**src/rtl/multicycle_control_unit_pkg.sv**
```systemverilog
// Shared definitions for the multi-cycle control unit: opcodes, state codes, ALUop
// constants and the packed control vector. MCU_ILLEGAL_TRAP_EN adds the HALT state.
package multicycle_control_unit_pkg;

   localparam int OPC_W = 5;
   localparam int ALU_W = 4;

   localparam logic [ALU_W-1:0] ALUOP_PASS = 4'b1111;
   localparam logic [ALU_W-1:0] ALUOP_ADDR = 4'b0000;

   localparam logic [OPC_W-1:0] OP_LOAD  = 5'b00000;
   localparam logic [OPC_W-1:0] OP_I     = 5'b00001;
   localparam logic [OPC_W-1:0] OP_AR    = 5'b00010;
   localparam logic [OPC_W-1:0] OP_J     = 5'b00011;
   localparam logic [OPC_W-1:0] OP_M     = 5'b00100;
   localparam logic [OPC_W-1:0] OP_T     = 5'b01011;
   localparam logic [OPC_W-1:0] OP_STORE = 5'b01100;

`ifdef MCU_ILLEGAL_TRAP_EN
   typedef enum logic [2:0] {
      ST_FETCH  = 3'd0,
      ST_DECODE = 3'd1,
      ST_EXEC   = 3'd2,
      ST_MEM    = 3'd3,
      ST_WB     = 3'd4,
      ST_HALT   = 3'd5
   } state_e;
`else
   typedef enum logic [2:0] {
      ST_FETCH  = 3'd0,
      ST_DECODE = 3'd1,
      ST_EXEC   = 3'd2,
      ST_MEM    = 3'd3,
      ST_WB     = 3'd4
   } state_e;
`endif

   typedef struct packed {
      logic [ALU_W-1:0] aluop;
      logic             reg_write;
      logic             mux_write_reg;
      logic             mux_write_data;
      logic             reg2_alub;
      logic             sub_alub_l;
      logic             dm_vs_alu;
      logic             l_mux;
      logic             offset;
      logic             pc_src;
      logic             pc_write;
      logic             ir_write;
      logic             read_dm;
      logic             write_dm;
      logic             imem_req;
   } ctrl_t;

   localparam int CTRL_W = $bits(ctrl_t);

   function automatic logic op_is_legal(input logic [OPC_W-1:0] op);
      return (op == OP_LOAD) || (op == OP_I) || (op == OP_AR) || (op == OP_J) ||
             (op == OP_M) || (op == OP_T) || (op == OP_STORE);
   endfunction

endpackage

```
**src/rtl/mcu_output_decode.sv**
```systemverilog
// Combinational map from FSM state and latched opcode to the datapath control vector.
// Only imem_ready (FETCH) and branchIdea (EXEC of M) reach the outputs directly.
module mcu_output_decode
   import multicycle_control_unit_pkg::*;
(
   input  logic [2:0]        state_i,
   input  logic [OPC_W-1:0]  opcode_i,
   input  logic              branch_i,
   input  logic              imem_ready_i,
   output logic [CTRL_W-1:0] ctrl_o
);

   ctrl_t c;

   always_comb begin
      c = '0;
      case (state_i)
         ST_FETCH: begin
            c.imem_req = 1'b1;
            if (imem_ready_i) begin
               c.ir_write = 1'b1;
               c.pc_write = 1'b1;
            end
         end
         ST_EXEC: begin
            case (opcode_i)
               OP_AR, OP_T: begin
                  c.aluop = ALUOP_PASS;
               end
               OP_I: begin
                  c.aluop     = ALUOP_PASS;
                  c.reg2_alub = 1'b1;
               end
               OP_J: begin
                  c.pc_src   = 1'b1;
                  c.pc_write = 1'b1;
               end
               OP_M: begin
                  c.offset   = 1'b1;
                  c.pc_src   = branch_i;
                  c.pc_write = branch_i;
               end
               OP_LOAD, OP_STORE: begin
                  c.aluop      = ALUOP_ADDR;
                  c.reg2_alub  = 1'b1;
                  c.sub_alub_l = 1'b1;
               end
               default: ;
            endcase
         end
         // Address operands stay stable for the whole memory access, wait states included.
         ST_MEM: begin
            c.aluop      = ALUOP_ADDR;
            c.reg2_alub  = 1'b1;
            c.sub_alub_l = 1'b1;
            c.read_dm    = (opcode_i == OP_LOAD);
            c.write_dm   = (opcode_i == OP_STORE);
         end
         ST_WB: begin
            c.reg_write = 1'b1;
            case (opcode_i)
               OP_T: begin
                  c.mux_write_reg  = 1'b1;
                  c.mux_write_data = 1'b1;
               end
               OP_I: begin
                  c.mux_write_reg = 1'b1;
               end
               OP_LOAD: begin
                  c.dm_vs_alu = 1'b1;
                  c.l_mux     = 1'b1;
               end
               default: ;
            endcase
         end
         default: ;
      endcase
   end

   assign ctrl_o = c;

endmodule

```
**src/rtl/multicycle_control_unit.sv**
```systemverilog
// Multi-cycle control unit: FETCH/DECODE/EXEC/MEM/WB sequencer with memory handshakes.
// Define MCU_ILLEGAL_TRAP_EN to trap illegal opcodes into a sticky HALT state.
module multicycle_control_unit
   import multicycle_control_unit_pkg::*;
#(
   parameter int OPCODE_W = 5,
   parameter int ALUOP_W  = 4
) (
   input  logic                CLK,
   input  logic                RST_N,
   input  logic [OPCODE_W-1:0] opcode,
   input  logic                branchIdea,
   input  logic                imem_ready,
   input  logic                dmem_ready,
   output logic [ALUOP_W-1:0]  ALUop,
   output logic                regWrite,
   output logic                muxWriteReg,
   output logic                muxWriteData,
   output logic                C_reg2_aluB_mux,
   output logic                C_sub_mAluInputB_L,
   output logic                C_mDataMemVsAluOutput,
   output logic                C_L_mux,
   output logic                C_offset,
   output logic                pcSrc,
   output logic                pc_write,
   output logic                ir_write,
   output logic                C_read_dm,
   output logic                C_write_dm,
   output logic                imem_req,
   output logic [2:0]          state,
   output logic                illegal_op
);

   // Reset asserts asynchronously but releases two clock edges after RST_N rises.
   logic [1:0] rst_sync_q;
   logic       rst_n_int;

   always_ff @(posedge CLK or negedge RST_N) begin
      if (!RST_N) begin
         rst_sync_q <= 2'b00;
      end else begin
         rst_sync_q <= {rst_sync_q[0], 1'b1};
      end
   end

   assign rst_n_int = rst_sync_q[1];

   state_e           state_q, state_d;
   logic [OPC_W-1:0] opcode_q, opcode_d;
`ifdef MCU_ILLEGAL_TRAP_EN
   logic             illegal_q, illegal_d;
`endif

   always_ff @(posedge CLK or negedge rst_n_int) begin
      if (!rst_n_int) begin
         state_q   <= ST_FETCH;
         opcode_q  <= '0;
`ifdef MCU_ILLEGAL_TRAP_EN
         illegal_q <= 1'b0;
`endif
      end else begin
         state_q   <= state_d;
         opcode_q  <= opcode_d;
`ifdef MCU_ILLEGAL_TRAP_EN
         illegal_q <= illegal_d;
`endif
      end
   end

   always_comb begin
      state_d   = state_q;
      opcode_d  = opcode_q;
`ifdef MCU_ILLEGAL_TRAP_EN
      illegal_d = illegal_q;
`endif
      case (state_q)
         ST_FETCH: begin
            if (imem_ready) state_d = ST_DECODE;
         end
         ST_DECODE: begin
            opcode_d = OPC_W'(opcode);
            state_d  = ST_EXEC;
         end
         ST_EXEC: begin
            if (!op_is_legal(opcode_q)) begin
`ifdef MCU_ILLEGAL_TRAP_EN
               state_d   = ST_HALT;
               illegal_d = 1'b1;
`else
               state_d   = ST_FETCH;
`endif
            end else if ((opcode_q == OP_LOAD) || (opcode_q == OP_STORE)) begin
               state_d = ST_MEM;
            end else if ((opcode_q == OP_J) || (opcode_q == OP_M)) begin
               state_d = ST_FETCH;
            end else begin
               state_d = ST_WB;
            end
         end
         ST_MEM: begin
            if (dmem_ready) state_d = (opcode_q == OP_LOAD) ? ST_WB : ST_FETCH;
         end
         ST_WB: begin
            state_d = ST_FETCH;
         end
`ifdef MCU_ILLEGAL_TRAP_EN
         ST_HALT: begin
            state_d = ST_HALT;
         end
`endif
         default: begin
            state_d = ST_FETCH;
         end
      endcase
   end

   logic [CTRL_W-1:0] ctrl_vec;
   ctrl_t             ctrl;

   mcu_output_decode u_decode (
      .state_i      (state_q),
      .opcode_i     (opcode_q),
      .branch_i     (branchIdea),
      .imem_ready_i (imem_ready),
      .ctrl_o       (ctrl_vec)
   );

   // Gating keeps every control low while reset is asserted or still synchronising.
   assign ctrl = rst_n_int ? ctrl_t'(ctrl_vec) : '0;

   assign ALUop                 = ALUOP_W'(ctrl.aluop);
   assign regWrite              = ctrl.reg_write;
   assign muxWriteReg           = ctrl.mux_write_reg;
   assign muxWriteData          = ctrl.mux_write_data;
   assign C_reg2_aluB_mux       = ctrl.reg2_alub;
   assign C_sub_mAluInputB_L    = ctrl.sub_alub_l;
   assign C_mDataMemVsAluOutput = ctrl.dm_vs_alu;
   assign C_L_mux               = ctrl.l_mux;
   assign C_offset              = ctrl.offset;
   assign pcSrc                 = ctrl.pc_src;
   assign pc_write              = ctrl.pc_write;
   assign ir_write              = ctrl.ir_write;
   assign C_read_dm             = ctrl.read_dm;
   assign C_write_dm            = ctrl.write_dm;
   assign imem_req              = ctrl.imem_req;
   assign state                 = state_q;

`ifdef MCU_ILLEGAL_TRAP_EN
   assign illegal_op = illegal_q;
`else
   assign illegal_op = 1'b0;
`endif

endmodule
```
**config.mk**
```make
export PLATFORM = asap7
export DESIGN_NAME = multicycle_control_unit
export DESIGN_NICKNAME = d
export VERILOG_FILES = /design/src/rtl/multicycle_control_unit_pkg.sv /design/src/rtl/mcu_output_decode.sv /design/src/rtl/multicycle_control_unit.sv
export SDC_FILE = /design/constraint.sdc
export NUM_CORES = 1
export LEC_CHECK = 0
export BUFFER_PORTS_ARGS = -buffer_cell BUFx2_ASAP7_75t_R
export CAP_MARGIN = 20
export CORE_ASPECT_RATIO = 0.6
export CORE_MARGIN = 1
export CORE_UTILIZATION = 42
export CORNER = TC
export CTS_BUF_LIST = BUFx8_ASAP7_75t_R
export DETAILED_ROUTE_END_ITERATION = 7
export PLACE_DENSITY = 0.84
export SETUP_SLACK_MARGIN = 15.0
export SLEW_MARGIN = 40
export SYNTH_ARGS = -nofsm -noshare
export SYNTH_HDL_FRONTEND = slang
export SYNTH_SLANG_ARGS = --single-unit
export TNS_END_PERCENT = 100
```
**constraint.sdc**
```tcl
# times in ps, capacitances in fF
create_clock -name CLK -period 270 [get_ports CLK]
set_input_delay 54 -clock CLK [delete_from_list [all_inputs] [get_ports CLK]]
set_output_delay 54 -clock CLK [all_outputs]
set_load 1 [all_outputs]
```
**asap7_excerpts/config.mk**
```make
# Excerpt of asap7/config.mk
# A value set with ?= is a default, which the design's own settings replace.
export DONT_USE_CELLS          = *x1p*_ASAP7* *xp*_ASAP7*
export DONT_USE_CELLS          += SDF* ICG*
export IO_PLACER_H             ?= M4
export IO_PLACER_V             ?= M5
export PLACE_DENSITY ?= 0.60
export MIN_ROUTING_LAYER       ?= M2
export MIN_CLK_ROUTING_LAYER   ?= M4
export MAX_ROUTING_LAYER       ?= M7
```
**asap7_excerpts/tech.lef**
```lef
# Excerpt of asap7/lef/asap7_tech_1x_201209.lef
LAYER M2
  TYPE ROUTING ;
  DIRECTION HORIZONTAL ;
  WIDTH 0.018 ;
  PITCH 0.045 0.036 ;
END M2
LAYER M3
  TYPE ROUTING ;
  DIRECTION VERTICAL ;
  PITCH 0.036 ;
  WIDTH 0.018 ;
END M3
LAYER M4
  TYPE ROUTING ;
  DIRECTION HORIZONTAL ;
  PITCH 0.048 ;
  WIDTH 0.024 ;
END M4
LAYER M5
  TYPE ROUTING ;
  DIRECTION VERTICAL ;
  PITCH 0.048 ;
  WIDTH 0.024 ;
END M5
LAYER M6
  TYPE ROUTING ;
  DIRECTION HORIZONTAL ;
  PITCH 0.064 ;
  WIDTH 0.032 ;
END M6
LAYER M7
  TYPE ROUTING ;
  DIRECTION VERTICAL ;
  PITCH 0.064 ;
  WIDTH 0.032 ;
  TYPE ROUTING ;
  DIRECTION VERTICAL ;
END M7
# Excerpt of asap7/lef/asap7sc7p5t_28_R_1x_220121a.lef
SITE asap7sc7p5t
  CLASS CORE ;
  SIZE 0.054 BY 0.270 ;
END asap7sc7p5t
```
**asap7_excerpts/setRC.tcl**
```tcl
# Excerpt of asap7/setRC.tcl
# kohm/um and fF/um, for estimates until the routed wires are extracted.
set_layer_rc -layer M2 -resistance 4.62311E-02 -capacitance 1.84542E-01
set_layer_rc -layer M3 -resistance 3.63251E-02 -capacitance 1.53955E-01
set_layer_rc -layer M4 -resistance 2.03083E-02 -capacitance 1.89434E-01
set_layer_rc -layer M5 -resistance 1.93005E-02 -capacitance 1.71593E-01
set_layer_rc -layer M6 -resistance 1.18619E-02 -capacitance 1.76146E-01
set_layer_rc -layer M7 -resistance 1.25311E-02 -capacitance 1.47030E-01
set_wire_rc -signal -resistance 3.23151E-02 -capacitance 1.73323E-01
set_wire_rc -clock -resistance 5.13971E-02 -capacitance 1.44549E-01
```
**asap7_excerpts/cells.lib**
```liberty
/* An excerpt, not the whole library; the values are those that the flow read. Cells: for some kinds
   of gate, the type with the most instances after synthesis (run 1). It also covers part of the
   worst setup path after layout (run 1). Some of that path's arcs have their delay table, in full.
   Further tables are examples, with their first few index points only. All files have the units and
   conditions of the first. Other cells, attributes and tables are omitted. */
/* asap7/lib/NLDM/asap7sc7p5t_AO_RVT_TT_nldm_211120.lib.gz */
library (asap7sc7p5t_AO_RVT_TT_nldm_211120) {
  delay_model : table_lookup;
  capacitive_load_unit (1,ff);
  leakage_power_unit : "1pW";
  time_unit : "1ps";
  voltage_unit : "1V";
  input_threshold_pct_fall : 50;
  input_threshold_pct_rise : 50;
  nom_temperature : 25;
  nom_voltage : 0.7;
  output_threshold_pct_fall : 50;
  output_threshold_pct_rise : 50;
  slew_lower_threshold_pct_fall : 10;
  slew_lower_threshold_pct_rise : 10;
  slew_upper_threshold_pct_fall : 90;
  slew_upper_threshold_pct_rise : 90;
  operating_conditions (PVT_0P7V_25C) {
    process : 1;
    temperature : 25;
    voltage : 0.7;
  }
  cell (AO21x1_ASAP7_75t_R) {
    area : 0.08748;
    leakage_power () {
      value : 121.333;
    }
    pin (Y) {
      direction : output;
      function : "(A1 * A2) + (B)";
    }
    pin (A1) {
      direction : input;
      capacitance : 0.556025;
      rise_capacitance : 0.556025;
      fall_capacitance : 0.547479;
    }
    pin (A2) {
      direction : input;
      capacitance : 0.57002;
      rise_capacitance : 0.57002;
      fall_capacitance : 0.56961;
    }
    pin (B) {
      direction : input;
      capacitance : 0.570737;
      rise_capacitance : 0.56451;
      fall_capacitance : 0.570737;
    }
  }
}
/* asap7/lib/NLDM/asap7sc7p5t_OA_RVT_TT_nldm_211120.lib.gz */
library (asap7sc7p5t_OA_RVT_TT_nldm_211120) {
  lu_table_template (delay_template_7x7_x1) {
    variable_1 : input_net_transition;
    variable_2 : total_output_net_capacitance;
  }
  cell (OA211x2_ASAP7_75t_R) {
    area : 0.11664;
    pin (Y) {
      direction : output;
      function : "(A1 * B * C) + (A2 * B * C)";
      timing () {
        related_pin : "A2";
        timing_sense : positive_unate;
        timing_type : combinational;
        cell_rise (delay_template_7x7_x1) {
          index_1 ("5, 10, 20, 40, 80, 160, 320");
          index_2 ("1.44, 2.88, 5.76, 11.52, 23.04, 46.08, 92.16");
          values ( \
            "25.6202, 29.7488, 36.6536, 48.8495, 71.9812, 117.597, 208.579", \
            "26.9436, 31.0814, 37.9788, 50.1807, 73.312, 118.939, 209.918", \
            "29.9906, 34.1595, 41.0495, 53.2659, 76.3967, 122.02, 213", \
            "35.6082, 39.7212, 46.6285, 58.8418, 81.9002, 127.527, 218.516", \
            "43.3734, 47.622, 54.6366, 67.0652, 90.2958, 135.911, 226.918", \
            "53.8112, 58.2052, 65.3006, 77.6609, 101.165, 146.851, 237.911", \
            "66.3498, 71.3217, 78.7288, 91.3359, 114.407, 160.049, 251.19" \
          );
        }
      }
    }
    pin (A1) {
      direction : input;
      capacitance : 0.488092;
      rise_capacitance : 0.483123;
      fall_capacitance : 0.488092;
    }
    pin (A2) {
      direction : input;
      capacitance : 0.516908;
      rise_capacitance : 0.516651;
      fall_capacitance : 0.516908;
    }
    pin (B) {
      direction : input;
      capacitance : 0.393812;
      rise_capacitance : 0.393812;
      fall_capacitance : 0.387549;
    }
    pin (C) {
      direction : input;
      capacitance : 0.404454;
      rise_capacitance : 0.404454;
      fall_capacitance : 0.395856;
    }
  }
}
/* asap7/lib/NLDM/asap7sc7p5t_SEQ_RVT_TT_nldm_220123.lib */
library (asap7sc7p5t_SEQ_RVT_TT_nldm_220123) {
  lu_table_template (delay_template_7x7) {
    variable_1 : input_net_transition;
    variable_2 : total_output_net_capacitance;
  }
  power_lut_template (passive_power_template_7x1) {
    variable_1 : input_transition_time;
  }
  cell (DFFASRHQNx1_ASAP7_75t_R) {
    area : 0.37908;
    leakage_power () {
      value : 288.555;
    }
    pin (QN) {
      direction : output;
      function : "IQN";
      timing () {
        related_pin : "CLK";
        timing_sense : non_unate;
        timing_type : rising_edge;
        cell_rise (delay_template_7x7) {
          index_1 ("5, 10, 20, 40, 80, 160, 320");
          index_2 ("0.72, 1.44, 2.88, 5.76, 11.52, 23.04, 46.08");
          values ( \
            "51.286, 56.4726, 65.0016, 79.1087, 103.387, 149.391, 240.437", \
            "53.0107, 58.1956, 66.7304, 80.8384, 105.117, 151.12, 242.151", \
            "56.3661, 61.5683, 70.0939, 84.197, 108.496, 154.343, 245.679", \
            "61.9452, 67.1315, 75.668, 89.7751, 114.05, 160.054, 251.087", \
            "69.8395, 75.034, 83.5705, 97.6775, 121.97, 167.944, 259.157", \
            "80.5917, 85.7686, 94.3048, 108.414, 132.658, 178.637, 269.669", \
            "94.6007, 99.7828, 108.309, 122.414, 146.703, 192.672, 283.54" \
          );
        }
      }
    }
    pin (CLK) {
      direction : input;
      capacitance : 0.462899;
      rise_capacitance : 0.462899;
      fall_capacitance : 0.461096;
      internal_power () {
        when : "(!D * !RESETN * !SETN * !QN)";
        rise_power (passive_power_template_7x1) {
          index_1 ("5, 10");
          values ( \
            "0.267014, 0.264108" \
          );
        }
      }
    }
    pin (D) {
      direction : input;
      capacitance : 0.561679;
      rise_capacitance : 0.561679;
      fall_capacitance : 0.558755;
    }
    pin (RESETN) {
      direction : input;
      capacitance : 0.73979;
      rise_capacitance : 0.73979;
      fall_capacitance : 0.737324;
    }
    pin (SETN) {
      direction : input;
      capacitance : 1.07945;
      rise_capacitance : 1.07724;
      fall_capacitance : 1.07945;
    }
    ff (IQN,IQNN) {
      clear : "!SETN";
      clocked_on : "CLK";
      next_state : "!D";
      preset : "!RESETN";
    }
  }
}
/* asap7/lib/NLDM/asap7sc7p5t_SIMPLE_RVT_TT_nldm_211120.lib.gz */
library (asap7sc7p5t_SIMPLE_RVT_TT_nldm_211120) {
  cell (AND3x1_ASAP7_75t_R) {
    area : 0.08748;
    leakage_power () {
      value : 100.76;
    }
    pin (Y) {
      direction : output;
      function : "(A * B * C)";
    }
    pin (A) {
      direction : input;
      capacitance : 0.589755;
      rise_capacitance : 0.589102;
      fall_capacitance : 0.589755;
    }
    pin (B) {
      direction : input;
      capacitance : 0.553015;
      rise_capacitance : 0.553015;
      fall_capacitance : 0.541101;
    }
    pin (C) {
      direction : input;
      capacitance : 0.55229;
      rise_capacitance : 0.55229;
      fall_capacitance : 0.539277;
    }
  }
  cell (NOR2x1_ASAP7_75t_R) {
    area : 0.08748;
    leakage_power () {
      value : 82.0628;
    }
    pin (Y) {
      direction : output;
      function : "(!A * !B)";
    }
    pin (A) {
      direction : input;
      capacitance : 1.00136;
      rise_capacitance : 0.963743;
      fall_capacitance : 1.00136;
    }
    pin (B) {
      direction : input;
      capacitance : 1.01718;
      rise_capacitance : 1.01718;
      fall_capacitance : 1.01471;
    }
  }
}
```
======== Yosys cells after proc, flatten, opt, wreduce, memory -nomap -nowiden ========
Cells that the tools add are included.
operators by class
  reductions and logical operators ........ 15
  eq/ne operators ......................... 12
  muxes and demuxes ....................... 26
operator list
  operator                                                          number
  3-bit 2-to-1 mux                                                  7
  18-bit 2-to-1 mux                                                 1
  3-bit case mux with 4 select lines                                1
  5-bit by 2-bit == test with 1-bit output (second input constant)  2
  5-bit by 4-bit == test with 1-bit output (second input constant)  2
  2-bit 2-to-1 mux                                                  5
  1-bit logical OR                                                  8
  4-bit 2-to-1 mux                                                  2
  2-bit case mux with 2 select lines                                2
  1-bit 2-to-1 mux                                                  7
  3-bit by 2-bit == test with 1-bit output (second input constant)  2
  3-bit OR reduction                                                2
  5-bit by 1-bit == test with 1-bit output (second input constant)  1
  5-bit by 3-bit == test with 1-bit output (second input constant)  1
  5-bit zero test                                                   1
  2-bit != test (second input constant)                             2
  2-bit OR reduction                                                2
  3-bit by 1-bit == test with 1-bit output (second input constant)  1
  3-bit == test (second input constant)                             1
  3-bit zero test                                                   1
  1-bit case mux with 2 select lines                                1
  2-bit AND reduction                                               1
word-level totals
  register bits after elaboration ......... 10
  input bits .............................. 10
  word-level logic and storage cells ...... 56

======== Longest topological paths before layout ========
Gate-level depths: netlist (run 1).
  depth after elaboration ................. 9
  depth in mapped cells ................... 6

======== Modules after synthesis ========
Synthesis (run 1) repeated with hierarchy kept, for this count alone.
unflattened totals
  cells, all modules ...................... 120
  area, all modules ....................... 13.647 sq um
modules (own cells, without submodules)
  module                   times used  cells an instance  area an instance (sq um)
  multicycle_control_unit  1           75                 9.331
  mcu_output_decode        1           45                 4.316

======== Worst setup path before layout (run 1) ========
No wires, ideal clock.
  path kind ............................... register -> output
  from .................................... reg rst_sync_q[1]
  to ...................................... out C_mDataMemVsAluOutput
  slack ................................... -4.0 ps
  stages on the path, launching flop included .. 7
  arrival time ............................ 220.0 ps
  required time ........................... 216.0 ps
  buffers on the path ..................... 2
  cell sequence ........................... DFFASRHQNx1 INVx3 AND2x4 AND3x1 BUFx6f AND5x2 BUFx2
between the ends
  word-level cells in the longest chain between the ends .. 1
ends and longest elaborated chain
  item                    RTL line                        RTL
  start, declared         multicycle_control_unit.sv:35   logic [1:0] rst_sync_q;
  start signal, assigned  multicycle_control_unit.sv:42   rst_sync_q <= {rst_sync_q[0], 1'b1};
  18-bit 2-to-1 mux       multicycle_control_unit.sv:129  assign ctrl = rst_n_int ? ctrl_t'(ctrl_vec) : '0;
  end, declared           multicycle_control_unit.sv:21   output logic C_mDataMemVsAluOutput,
No other way between the ends.

======== Worst setup path after layout (run 1) ========
  from .................................... reg opcode_q[3]
  to ...................................... out C_reg2_aluB_mux
between the ends
  word-level cells in the longest chain between the ends .. 5
ends and longest elaborated chain
  item                                                              RTL line                        RTL
  start, declared                                                   multicycle_control_unit.sv:49   logic [OPC_W-1:0] opcode_q, opcode_d;
  start signal, assigned                                            multicycle_control_unit.sv:63   opcode_q <= opcode_d;
  5-bit by 1-bit == test with 1-bit output (tied with other cells)  mcu_output_decode.sv:26         case (opcode_i)
  3-bit OR reduction (no source line) (*)                           -
  1-bit 2-to-1 mux (*)                                              mcu_output_decode.sv:26
  2-bit case mux with 2 select lines (*)                            mcu_output_decode.sv:17         case (state_i)
  18-bit 2-to-1 mux (*)                                             multicycle_control_unit.sv:129
  end, declared                                                     multicycle_control_unit.sv:19   output logic C_reg2_aluB_mux,
Every way passes the cells marked *; elsewhere a longest branch is shown, timed or not.

======== The excerpt's cells in the synthesized netlist (run 1) ========
instances and area
  cell              number  area (sq um)
  AND3x1            14      1.225
  DFFASRHQNx1       10      3.791
  AO21x1            8       0.700
  NOR2x1            6       0.525
  OA211x2           3       0.350
  other types (26)  50      5.147
  total             91      11.737

======== Cell delays on the worst setup path of the routed design (run 1) ========
Loads are pin plus wire capacitance. Wire resistance can move a delay away from a plain table lookup.
launch
  path kind ............................... register -> output
  clock arrival at the launching flip-flop .. 41.5 ps
arcs
  cell         pins       edges         wire delay to the input (ps)  input slew (ps)  fanout  load capacitance (fF)  arc delay (ps)  output arrival (ps)
  DFFASRHQNx1  CLK to QN  rise to rise  0.0                           10.5             6       5.44                   79.2            120.7
  XNOR2x1      B to Y     rise to rise  0.5                           62.4             1       0.79                   30.0            151.2
  AND4x1       D to Y     rise to rise  0.1                           24.3             2       1.29                   35.9            187.2
  OR2x2        B to Y     rise to rise  0.1                           20.2             2       1.41                   22.9            210.1
  OA211x2      A2 to Y    rise to rise  0.1                           11.0             1       0.76                   25.3            235.5
  BUFx3        A to Y     rise to rise  0.1                           11.2             1       1.28                   17.2            252.8
end of the path
  arrival time ............................ 252.9 ps
  required time ........................... 216.0 ps
  slack ................................... -36.9 ps

==> results of run 1 <==
[registers in the layout, summed over array words and instances, names as in the netlist]
signal / count
rst_sync_q: 2
opcode_q: 5
state: 3
[cell type report]
type                            count  area (µm²)
Tie cell                           12      0.5249
Multi-Input combinational cell     57       6.109
Inverter                            9      0.5540
Fill cell                         150       7.888
Sequential cell                    10       3.791
Timing Repair Buffer               57       5.307
Tap cell                           28      0.8165
Clock buffer                        3      0.5249
[worst max-delay path by stage]
stage / start / end / slack (ps) / cells after the start
4_1_cts: opcode_q[3] / C_sub_mAluInputB_L / -36 / 5
2_1_floorplan: rst_sync_q[1] / C_mDataMemVsAluOutput / 6 / 6
3_5_place_dp: opcode_q[3] / C_reg2_aluB_mux / 3 / 5
5_1_grt: opcode_q[3] / C_reg2_aluB_mux / -44 / 5
6_report: opcode_q[3] / C_reg2_aluB_mux / -37 / 5
3_3_place_gp: opcode_q[2] / C_reg2_aluB_mux / 7 / 5
[stage by stage]
| stage | instances | area [µm²] | hold WS [ps] |
|---|---|---|---|
| floorplan | 101 | 12.19 | 32.84 |
| global placement | 158 | 14.94 | 46.31 |
| detailed placement | 158 | 14.94 | 46.47 |
| CTS | 175 | 17.42 | 1.546 |
| global route | 176 | 17.63 | 0.6533 |
| finish | 176 | 17.63 | 1.566 |
[critical path, delay by kind of cell, from the launching register on]
family	cells	cell delay (ps)
compound gates	1	25
flops	1	79
buf+inv	1	17
xor+xnor	1	30
simple gates	2	59
[layout by cell type (no fill, tap or decap)]
| master | n |
|---|---|
| BUFx3 | 34 |
| BUFx2 | 14 |
| AND3x1 | 12 |
| TIEHIx1 | 11 |
| DFFASRHQNx1 | 10 |
| BUFx6f | 9 |
| AO21x1 | 8 |
| AND4x1 | 6 |
| NOR2x1 | 6 |
| AND2x2 | 5 |
| INVx2 | 4 |
| INVx1 | 3 |
| OA211x2 | 3 |
| BUFx8 | 3 |
| AND3x2 | 2 |
| XNOR2x2 | 2 |
| OA21x2 | 2 |
| INVx3 | 1 |
| INVx6 | 1 |
| AND2x4 | 1 |
| XNOR2x1 | 1 |
| OR2x2 | 1 |
| AND5x2 | 1 |
| OR2x6 | 1 |
| AND5x1 | 1 |
| AND3x4 | 1 |
| OAI21x1 | 1 |
| XOR2x2 | 1 |
| AOI21x1 | 1 |
| AO32x1 | 1 |
| TIELOx1 | 1 |
[power breakdown]
| part | total [mW] | switching (mW) | internal [mW] |
|---|---|---|---|
| clock | 0.0520 | 0.0145 | 0.0375 |
| combinational | 0.288 | 0.119 | 0.169 |
| sequential | 0.0868 | 0.0225 | 0.0642 |
| total | 0.427 | 0.156 | 0.271 |
[routing by layer]
metal  global-route usage [%]  vias up  share of wire (%)
M3                      12.41       55                 44
M7                          0        -                  0
M5                      2.420        0                3.8
M1                          -      403                  -
M2                      13.99      531                 42
M6                          0        0                  0
M4                      2.295       11                 10
[kinds of logic after synthesis]
| logic type | Yosys count | synth area share, % |
|---|---|---|
| xor gates and xnor gates | 4 | 5.590 |
| AOI/OAI and AO/OA | 16 | 13.66 |
| and+or+nand+nor | 37 | 31.68 |
| buffers and inverters | 22 | 16.02 |
| other | 2 | 0.7453 |
| DFF | 10 | 32.30 |
[synth_stat cells, types with 2 or more instances]
library cell,count
AND3x1,14
DFFASRHQNx1,10
AO21x1,8
AND4x1,6
BUFx2,6
NOR2x1,6
AND2x2,5
INVx1,4
BUFx6f,3
INVx2,3
OA211x2,3
BUFx3,2
OA21x2,2
XNOR2x2,2
[what timing repair did]
| item | CTS | global route |
|---|---|---|
| resized for setup | 26 | 2 |
| pin swaps | 15 | 6 |
| setup buffers | 14 | 1 |
| hold buffers | 0 | 0 |
| endpoints found under the setup margin | 18 | 18 |
==> impl_results.md, run 1 <==
- CP arrival: 253 ps
- N_diodes: 0
- Critical path class: register to output pin
- DIE HEIGHT: 6.094 µm
- Core area: 25.52 µm²
- Worst stage delay on the critical path: 79 ps
- Post-synthesis sequential area ratio: 32.30%
- Clk_skew: 0.7348 ps
- DR iter-0 viols: 14
- Hold Violations, Final: 0
- Cell area power density: 24,230 mW/mm²
- Total CTS buffers: 3
- Gr ovfl total: 0
- Antenna-violating nets left: 0
- Die width: 8.824 µm
- Starting Density: 46.00%
- DRC Markers: 0
- Clk sinks: 10
- Maximum clock insertion buffer count: 2
- Synth Flop Type: DFFASRHQNx1
- DR WL M4: 27 µm
- Seq cells post-synth: 10
- Clk Latency, worst-skew pair: 42 ps
- IO buf count: 30
- Num rows: 14
- Slowest CP cell: DFFASRHQNx1
- Hold crit path type: input port to asynchronous set/reset pin
- Final period util: 113.7%
- RePlAce Congestion: 0.4864
- Post-route M2 wirelength: 109 µm
- First-pass GRT wire length: 438 µm
- Status: finished, violations left
- Worst R2R Setup Slack: 28 ps
- Setup ws final: -36.93 ps
- Worst Setup End Kind: output pin
- Die area: 53.77 µm²
- Largest net degree at the start of global routing: 11
- Top cell type by total area after synthesis: DFFASRHQNx1
- CTS tree: built
- Synth top area share: 32.30%
- Worst VDD drop: 4272 µV
- Layout cell share with drive strength beyond 1: 58.11%
- Syn_area_per_cell: 0.1290 µm²
- Post-DP HPWL: 209.9 µm
- Final Core Density: 69.09%
- RSZ-0062 raised after global routing: yes
- Area delta synth->final: 50.18%
- Ys async rst share: 100.0%
- DR WL M3: 114 µm
- H-tree levels: 1
- Failing checks: negative setup slack
- Critical path required time: 216 ps
- Worst setup SP type: register
- Synthesized area: 11.74 µm²
- Clock transition at path regs: 10 ps
- Yosys warning total: 1
- Setup Slack @ Placement: 2.940 ps
- Cell Chain, Critical Path: XNOR2x1, AND4x1, OR2x2, OA211x2, BUFx3
- Nets@finish: 160
- First-pass iteration count of the detailed router: 3
- Leakage Power: 17.45 nW
- Synth top area cells: DFFASRHQNx1 (32%), AND3x1 (10%), AO21x1 (6.0%), AND4x1 (5.2%), NOR2x1 (4.5%)
- Num ports: 32
- Via count: 1,000
- R2R Path Start: opcode_q[3]
- Drt wl/cell: 1.477 µm
- R2R cell count: 6
- Power Total: 0.4272 mW
- Number of global-route vias before repair: 1,027
- Reg2reg end: state[0]
- CTS Root Cell: BUFx8
- Max-cap violation count: 0
- Post-Syn Instances: 91
- Fmax: 3258 MHz
- Max-Slew Margin vs Limit: 72.31%
- Tmin final: 306.9 ps
- Synth cell types: 31
- Setup TNS: -361.6 ps
- Crit path max fanout: 6
- Worst slew pin tran: 88.60 ps
- Max Slew Vio Count: 0
- GRT Total Usage: 6.376%
- Via density: 5.682
- Setup Viol. Count Final: 15
- Final wirelength: 260 µm
No activity file was read; power rests on OpenSTA's default activity.
==> run 2: changes to the inputs <==
Settings changed: CORE_ASPECT_RATIO 0.6 to default, CORE_UTILIZATION 42 to 47, PLACE_DENSITY 0.84 to 0.91.
==> run 2 against run 1 <==
The run still ends with negative setup slack unresolved. Via count up 1.8%. Power barely moved. First-iteration DRC count is the same. Clock skew grew 0.46 ps. Final area increased by 0.66%. Worst hold slack lost 0.86 ps. Highest routed layer unchanged.
==> impl_results.md, run 2 (synthesized netlist as in run 1, its figures left out) <==
- Critical path class: register to output pin
- Cell Chain, Critical Path: BUFx3, XNOR2x2, AO21x1, AND3x2, BUFx3
- Clk sinks: 10 (unchanged)
- Layout cell share with drive strength beyond 1: 57.72% (-0.39 points)
- Biggest register: opcode_q
- N_diodes: 0 (unchanged)
- RSZ-0062 raised after global routing: yes
- CTS tree: built
- Crit path max-delay family: flip-flops
- DIE HEIGHT: 6.997 µm (+15%)
- Fmax: 3280 MHz (+0.67%)
- Gr ovfl total: 0 (unchanged)
- Core area: 24.14 µm² (-5.4%)
- Slowest CP cell: DFFASRHQNx1
- Post-DP HPWL: 191.9 µm (-8.6%)
- Die width: 6.997 µm (-21%)
- Worst setup SP type: register
- Area delta synth->final: 51.18%
- Leakage Power: 16.85 nW (-3.5%)
- Num ports: 32 (unchanged)
- IO buf count: 30 (unchanged)
- Hold Violations, Final: 0 (unchanged)
- Filler Cells Inserted: 124 (-17%)
- CP Buf/Inv Count: 2 (+1)
- Number of global-route vias before repair: 1,012 (-1.5%)
- Setup ws final: -34.88 ps (+2.053 ps)
- Final wirelength: 249 µm (-4.2%)
- R2R cell count: 6 (unchanged)
- Largest net degree at the start of global routing: 12 (+1)
- Drt wl/cell: 1.346 µm (-8.9%)
- DR iter-0 viols: 14 (unchanged)
- DR WL M3: 124 µm (+8.8%)
- Failing checks: negative setup slack
- First-pass GRT wire length: 414 µm (-5.5%)
- Status: finished, violations left
- Antenna-violating nets left: 0 (unchanged)
- Setup Viol. Count Final: 15 (unchanged)
- Total CTS buffers: 3 (unchanged)
- Post-CTS Hold Fix Bufs: 0 (unchanged)
- Worst Setup End Kind: output pin
- Hold Slack: 0.7101 ps (-0.8560 ps)
- Final period util: 112.9% (-0.76 points)
- Via count: 1,018 (+1.8%)
- Worst stage delay on the critical path: 75 ps (-4 ps)
- Via density: 5.503 (-3.2%)
- DRC Markers: 0 (unchanged)
- CP arrival: 251 ps (-2 ps)
- Worst VDD drop: 9856 µV (+130%)
- Clk Latency, worst-skew pair: 42 ps (about the same)
- Crit path max fanout: 5 (-1)
- Most frequent cells in the layout: BUFx3 (40), BUFx2 (13), AND3x1 (12)
- Die area: 48.96 µm² (-9.0%)
- Clock transition at path regs: 11 ps (about the same)
- Tmin final: 304.9 ps (-2.053 ps)
- Largest register FFs: 5 (unchanged)
- Setup Slack @ Placement: -2.782 ps (-5.722 ps)
- CTS Root Cell: BUFx8
- DR WL M4: 22 µm (-19%)
- GRT Total Usage: 6.430% (+0.054 points)
- Cell area power density: 24,090 mW/mm² (-0.59%)
- Worst slew pin tran: 88.79 ps (+0.1881 ps)
- RePlAce Congestion: 0.4573 (-6.0%)
- Starting Density: 48.61% (+2.6 points)
- Commonest non-fill, non-tap cell in the layout: BUFx3
- Num rows: 18 (+4)
- Nets@finish: 160 (unchanged)
- Max Slew Vio Count: 0 (unchanged)
- Critical path depth: 5 (unchanged)
- Max-Slew Margin vs Limit: 72.25% (about the same)
- Maximum clock insertion buffer count: 2 (unchanged)
- Critical path required time: 216 ps (about the same)
- H-tree levels: 1 (unchanged)
- Hold crit path type: input port to asynchronous set/reset pin
- First-pass iteration count of the detailed router: 2 (-1)
- Max-cap violation count: 0 (unchanged)
- Cell mode on critical path: BUFx3
- Post-route M2 wirelength: 90 µm (-17%)
- Clk_skew: 1.191 ps (+0.4566 ps)
run 2: cell count changes in the layout (fill, tap and decap cells not counted):
cell / delta
BUFx2: -1
BUFx3: +6
BUFx6f: -5
BUFx8: +1
INVx1: +1
INVx2: -1
run 2: per-stage QoR:
| stage | TNS [ps] | std cells | util (%) | area [µm²] | power [mW] |
|---|---|---|---|---|---|
| after floorplan | 0 | 101 | - | 12.19 | 0.2712 |
| after global placement | 0 | 164 | 61.90 | 14.94 | 0.3037 |
| after detailed placement | -10.51 | 164 | 61.90 | 14.94 | 0.3091 |
| after CTS | -331.3 | 182 | 72.10 | 17.41 | 0.4203 |
| after global routing | -420.6 | 185 | 73.49 | 17.74 | 0.4430 |
| final | -321.6 | 185 | 73.49 | 17.74 | 0.4275 |
run 2: final cells by class:
class                   instances  area (µm²)  area share (%)
flip-flops and latches         10       3.791           21.36
clock buffers                   4      0.6998           3.944
tie cells                      12      0.5249           2.958
repair buffers                 57       5.030           28.35
multi-input cells              57       6.109           34.43
well taps                      36       1.050           5.916
inverters                       9      0.5395           3.040
run 2: worst paths after layout:
path,endpoint,slack (ps),start
min reg2reg,rst_sync_q[1],49,rst_sync_q[0]
min,rst_sync_q[1],0.7,RST_N
max reg2reg,state[0],32,opcode_q[3]
max,ALUop[0],-35,opcode_q[3]
min in group CLK,opcode_q[0],33,opcode[0]
max in group asynchronous,opcode_q[3],151,rst_sync_q[1]
run 2: power breakdown:
part | leakage [nW] | internal [mW] | switching (mW)
registers | 1.69 | 0.0642 | 0.0184
logic | 14.2 | 0.160 | 0.119
clock network | 0.955 | 0.0498 | 0.0160
run 2: per-layer routing:
layer | share of wire [%] | GRT usage, % | vias to the layer above
M7 | 0 | 0 | -
M1 | - | - | 404
M5 | 4.4 | 3.445 | 0
M4 | 8.8 | 1.685 | 15
M3 | 50 | 13.87 | 64
M6 | 0 | 0 | 0
M2 | 36 | 12.29 | 535
run 2: repair_timing:
item                                    CTS  global route
gates resized for setup                  21             2
pin swaps                                11             6
endpoints found under the setup margin   18            18
setup buffers                            14             3
==> run 3: changes to the inputs <==
Settings changed: CORE_UTILIZATION 47 to 45, CTS_BUF_LIST BUFx8_ASAP7_75t_R to default, MAX_ROUTING_LAYER from default to M5, PLACE_DENSITY 0.91 to 0.88, SKIP_CTS_REPAIR_TIMING from default to 1.
==> run 3 against run 2 <==
The flow still finishes with violations (negative setup slack). Highest routed layer unchanged. Clock-buffer cell count down 1. Largest power group unchanged. Largest cell class unchanged. Maximum frequency up 2.3%. Non-clock buffer count down 8.
==> impl_results.md, run 3 (synthesized netlist as in run 1, its figures left out) <==
- Total CTS buffers: 3 (unchanged)
- Maximum clock insertion buffer count: 2 (unchanged)
- Setup Viol. Count Final: 14 (-1)
- Max Slew Vio Count: 0 (unchanged)
- Hold Slack: 3.811 ps (+3.101 ps)
- Critical path class: register to output pin
- Clk sinks: 10 (unchanged)
- Failing checks: negative setup slack
- Cell area after layout: 16.93 µm² (-4.6%)
- Reg2reg end: state[2]
- CTS Root Cell: BUFx2
- Largest register FFs: 5 (unchanged)
- Clk Latency, worst-skew pair: 38 ps (-4 ps)
- Nets@finish: 152 (-5.0%)
- Worst VDD drop: 7485 µV (-24%)
- Crit path max fanout: 5 (unchanged)
- Layout cell share with drive strength beyond 1: 55.71% (-2.0 points)
- Core area: 24.67 µm² (+2.2%)
- Worst Setup End Kind: output pin
- DIE HEIGHT: 7.107 µm (+1.6%)
- Post-DP HPWL: 199.4 µm (+3.9%)
- RSZ-0062 raised after global routing: yes
- RePlAce Congestion: 0.5042 (+10%)
- Largest net degree at the start of global routing: 11 (-1)
- DRC Markers: 0 (unchanged)
- GRT Total Usage: 7.583% (+1.2 points)
- Number of global-route vias before repair: 880 (-13%)
- N_diodes: 0 (unchanged)
- R2R Path Start: opcode_q[0]
- Leakage Power: 15.72 nW (-6.7%)
- Hold Violations, Final: 0 (unchanged)
- Worst slew pin tran: 87.44 ps (-1.347 ps)
- H-tree levels: 1 (unchanged)
- CTS tree: built
- Commonest non-fill, non-tap cell in the layout: BUFx3
- IO buf count: 30 (unchanged)
- Setup ws final: -28.14 ps (+6.734 ps)
- Worst R2R Setup Slack: 40 ps (+8 ps)
- Max-Slew Margin vs Limit: 72.67% (+0.42 points)
- Worst Setup SP: opcode_q[2]
- Worst setup SP type: register
- Hold crit path type: input port to asynchronous set/reset pin
- Gr ovfl total: 0 (unchanged)
- DR iter-0 viols: 10 (-4)
- First-pass iteration count of the detailed router: 2 (unchanged)
- Die area: 50.51 µm² (+3.2%)
- Num ports: 32 (unchanged)
- Num rows: 18 (unchanged)
- Via density: 5.449 (-0.98%)
- Final Core Density: 68.62% (-4.9 points)
- Cell area power density: 22,380 mW/mm² (-7.1%)
- Via count: 959 (-5.8%)
- Clk_skew: 2.445 ps (+1.254 ps)
- Drt wl/cell: 1.409 µm (+4.7%)
- Clock transition at path regs: 17 ps (+6 ps)
- Placed cell areas: 15.09 µm² (+0.98%)
- Final period util: 110.4% (-2.5 points)
- Max-cap violation count: 0 (unchanged)
- Placed insts: 165 (+0.61%)
- Worst Setup EP: C_reg2_aluB_mux
- Antenna-violating nets left: 0 (unchanged)
- Fmax: 3354 MHz (+2.3%)
- Status: finished, violations left
- Area delta synth->final: 44.22%
- First-pass GRT wire length: 383 µm (-7.5%)
- Final cell count without fillers: 176 (-4.9%)
- Biggest register: opcode_q
- Tmin final: 298.1 ps (-6.734 ps)
- CP arrival: 244 ps (-7 ps)
- Starting Density: 47.58% (-1.0 points)
- Critical path required time: 216 ps (about the same)
- Die width: 7.107 µm (+1.6%)
- Final wirelength: 248 µm (-0.40%)
- Most frequent cells in the layout: BUFx3 (25), BUFx2 (19), AND3x1 (11), TIEHIx1 (11), DFFASRHQNx1 (10)
- R2R cell count: 5 (-1)
==> run 3: cell count changes in the layout (fill, tap and decap cells not counted), sizes merged <==
cell | previous run | this run
BUF | 61 | 52
==> run 3: worst min path at each step <==
stage               startpoint  cells past startpoint            end  slack (ps)
floorplan                RST_N                      0  rst_sync_q[0]          33
global placement         RST_N                      1  rst_sync_q[0]          46
detailed placement       RST_N                      1  rst_sync_q[1]          47
CTS                      RST_N                      1  rst_sync_q[1]           3
global route             RST_N                      1  rst_sync_q[1]           1
finish                   RST_N                      1  rst_sync_q[1]           4
==> run 3: critical path, cell delays in order, from the launching register on <==
cell         delay [ps]
DFFASRHQNx1          77
XNOR2x1              28
AND4x1               35
OR2x2                24
OA211x2              25
BUFx3                17
==> run 3: cell type report <==
class                   instances  area, µm²
clock buffers                   3     0.2187
fillers                       153      7.742
inverters                       9     0.5395
multi-input cells              57      6.284
flip-flops and latches         10      3.791
well taps                      36      1.050
tie cells                      12     0.5249
repair buffers                 49      4.520
==> run 3: per-stage QoR <==
stage               setup slack (ps)  power [mW]  TNS [ps]
finish                        -28.14      0.3788    -312.7
global placement               10.25      0.3077         0
detailed placement             4.942      0.3138         0
CTS                           -39.56      0.3376    -351.7
floorplan                      5.945      0.2712         0
global route                  -35.56      0.3932    -403.1
==> run 3: routing by layer <==
metal	routed length, µm	GRT usage (%)	share of wire (%)
M7	0	-	0
M6	0	-	0
M4	21	1.336	8.5
M3	129	11.65	52
M2	90	12.90	36
M5	8	2.474	3.2
==> run 3: where the power goes <==
group,switching [mW],internal [mW]
clock network,0.0129,0.0114
logic,0.115,0.153
registers,0.0227,0.0640
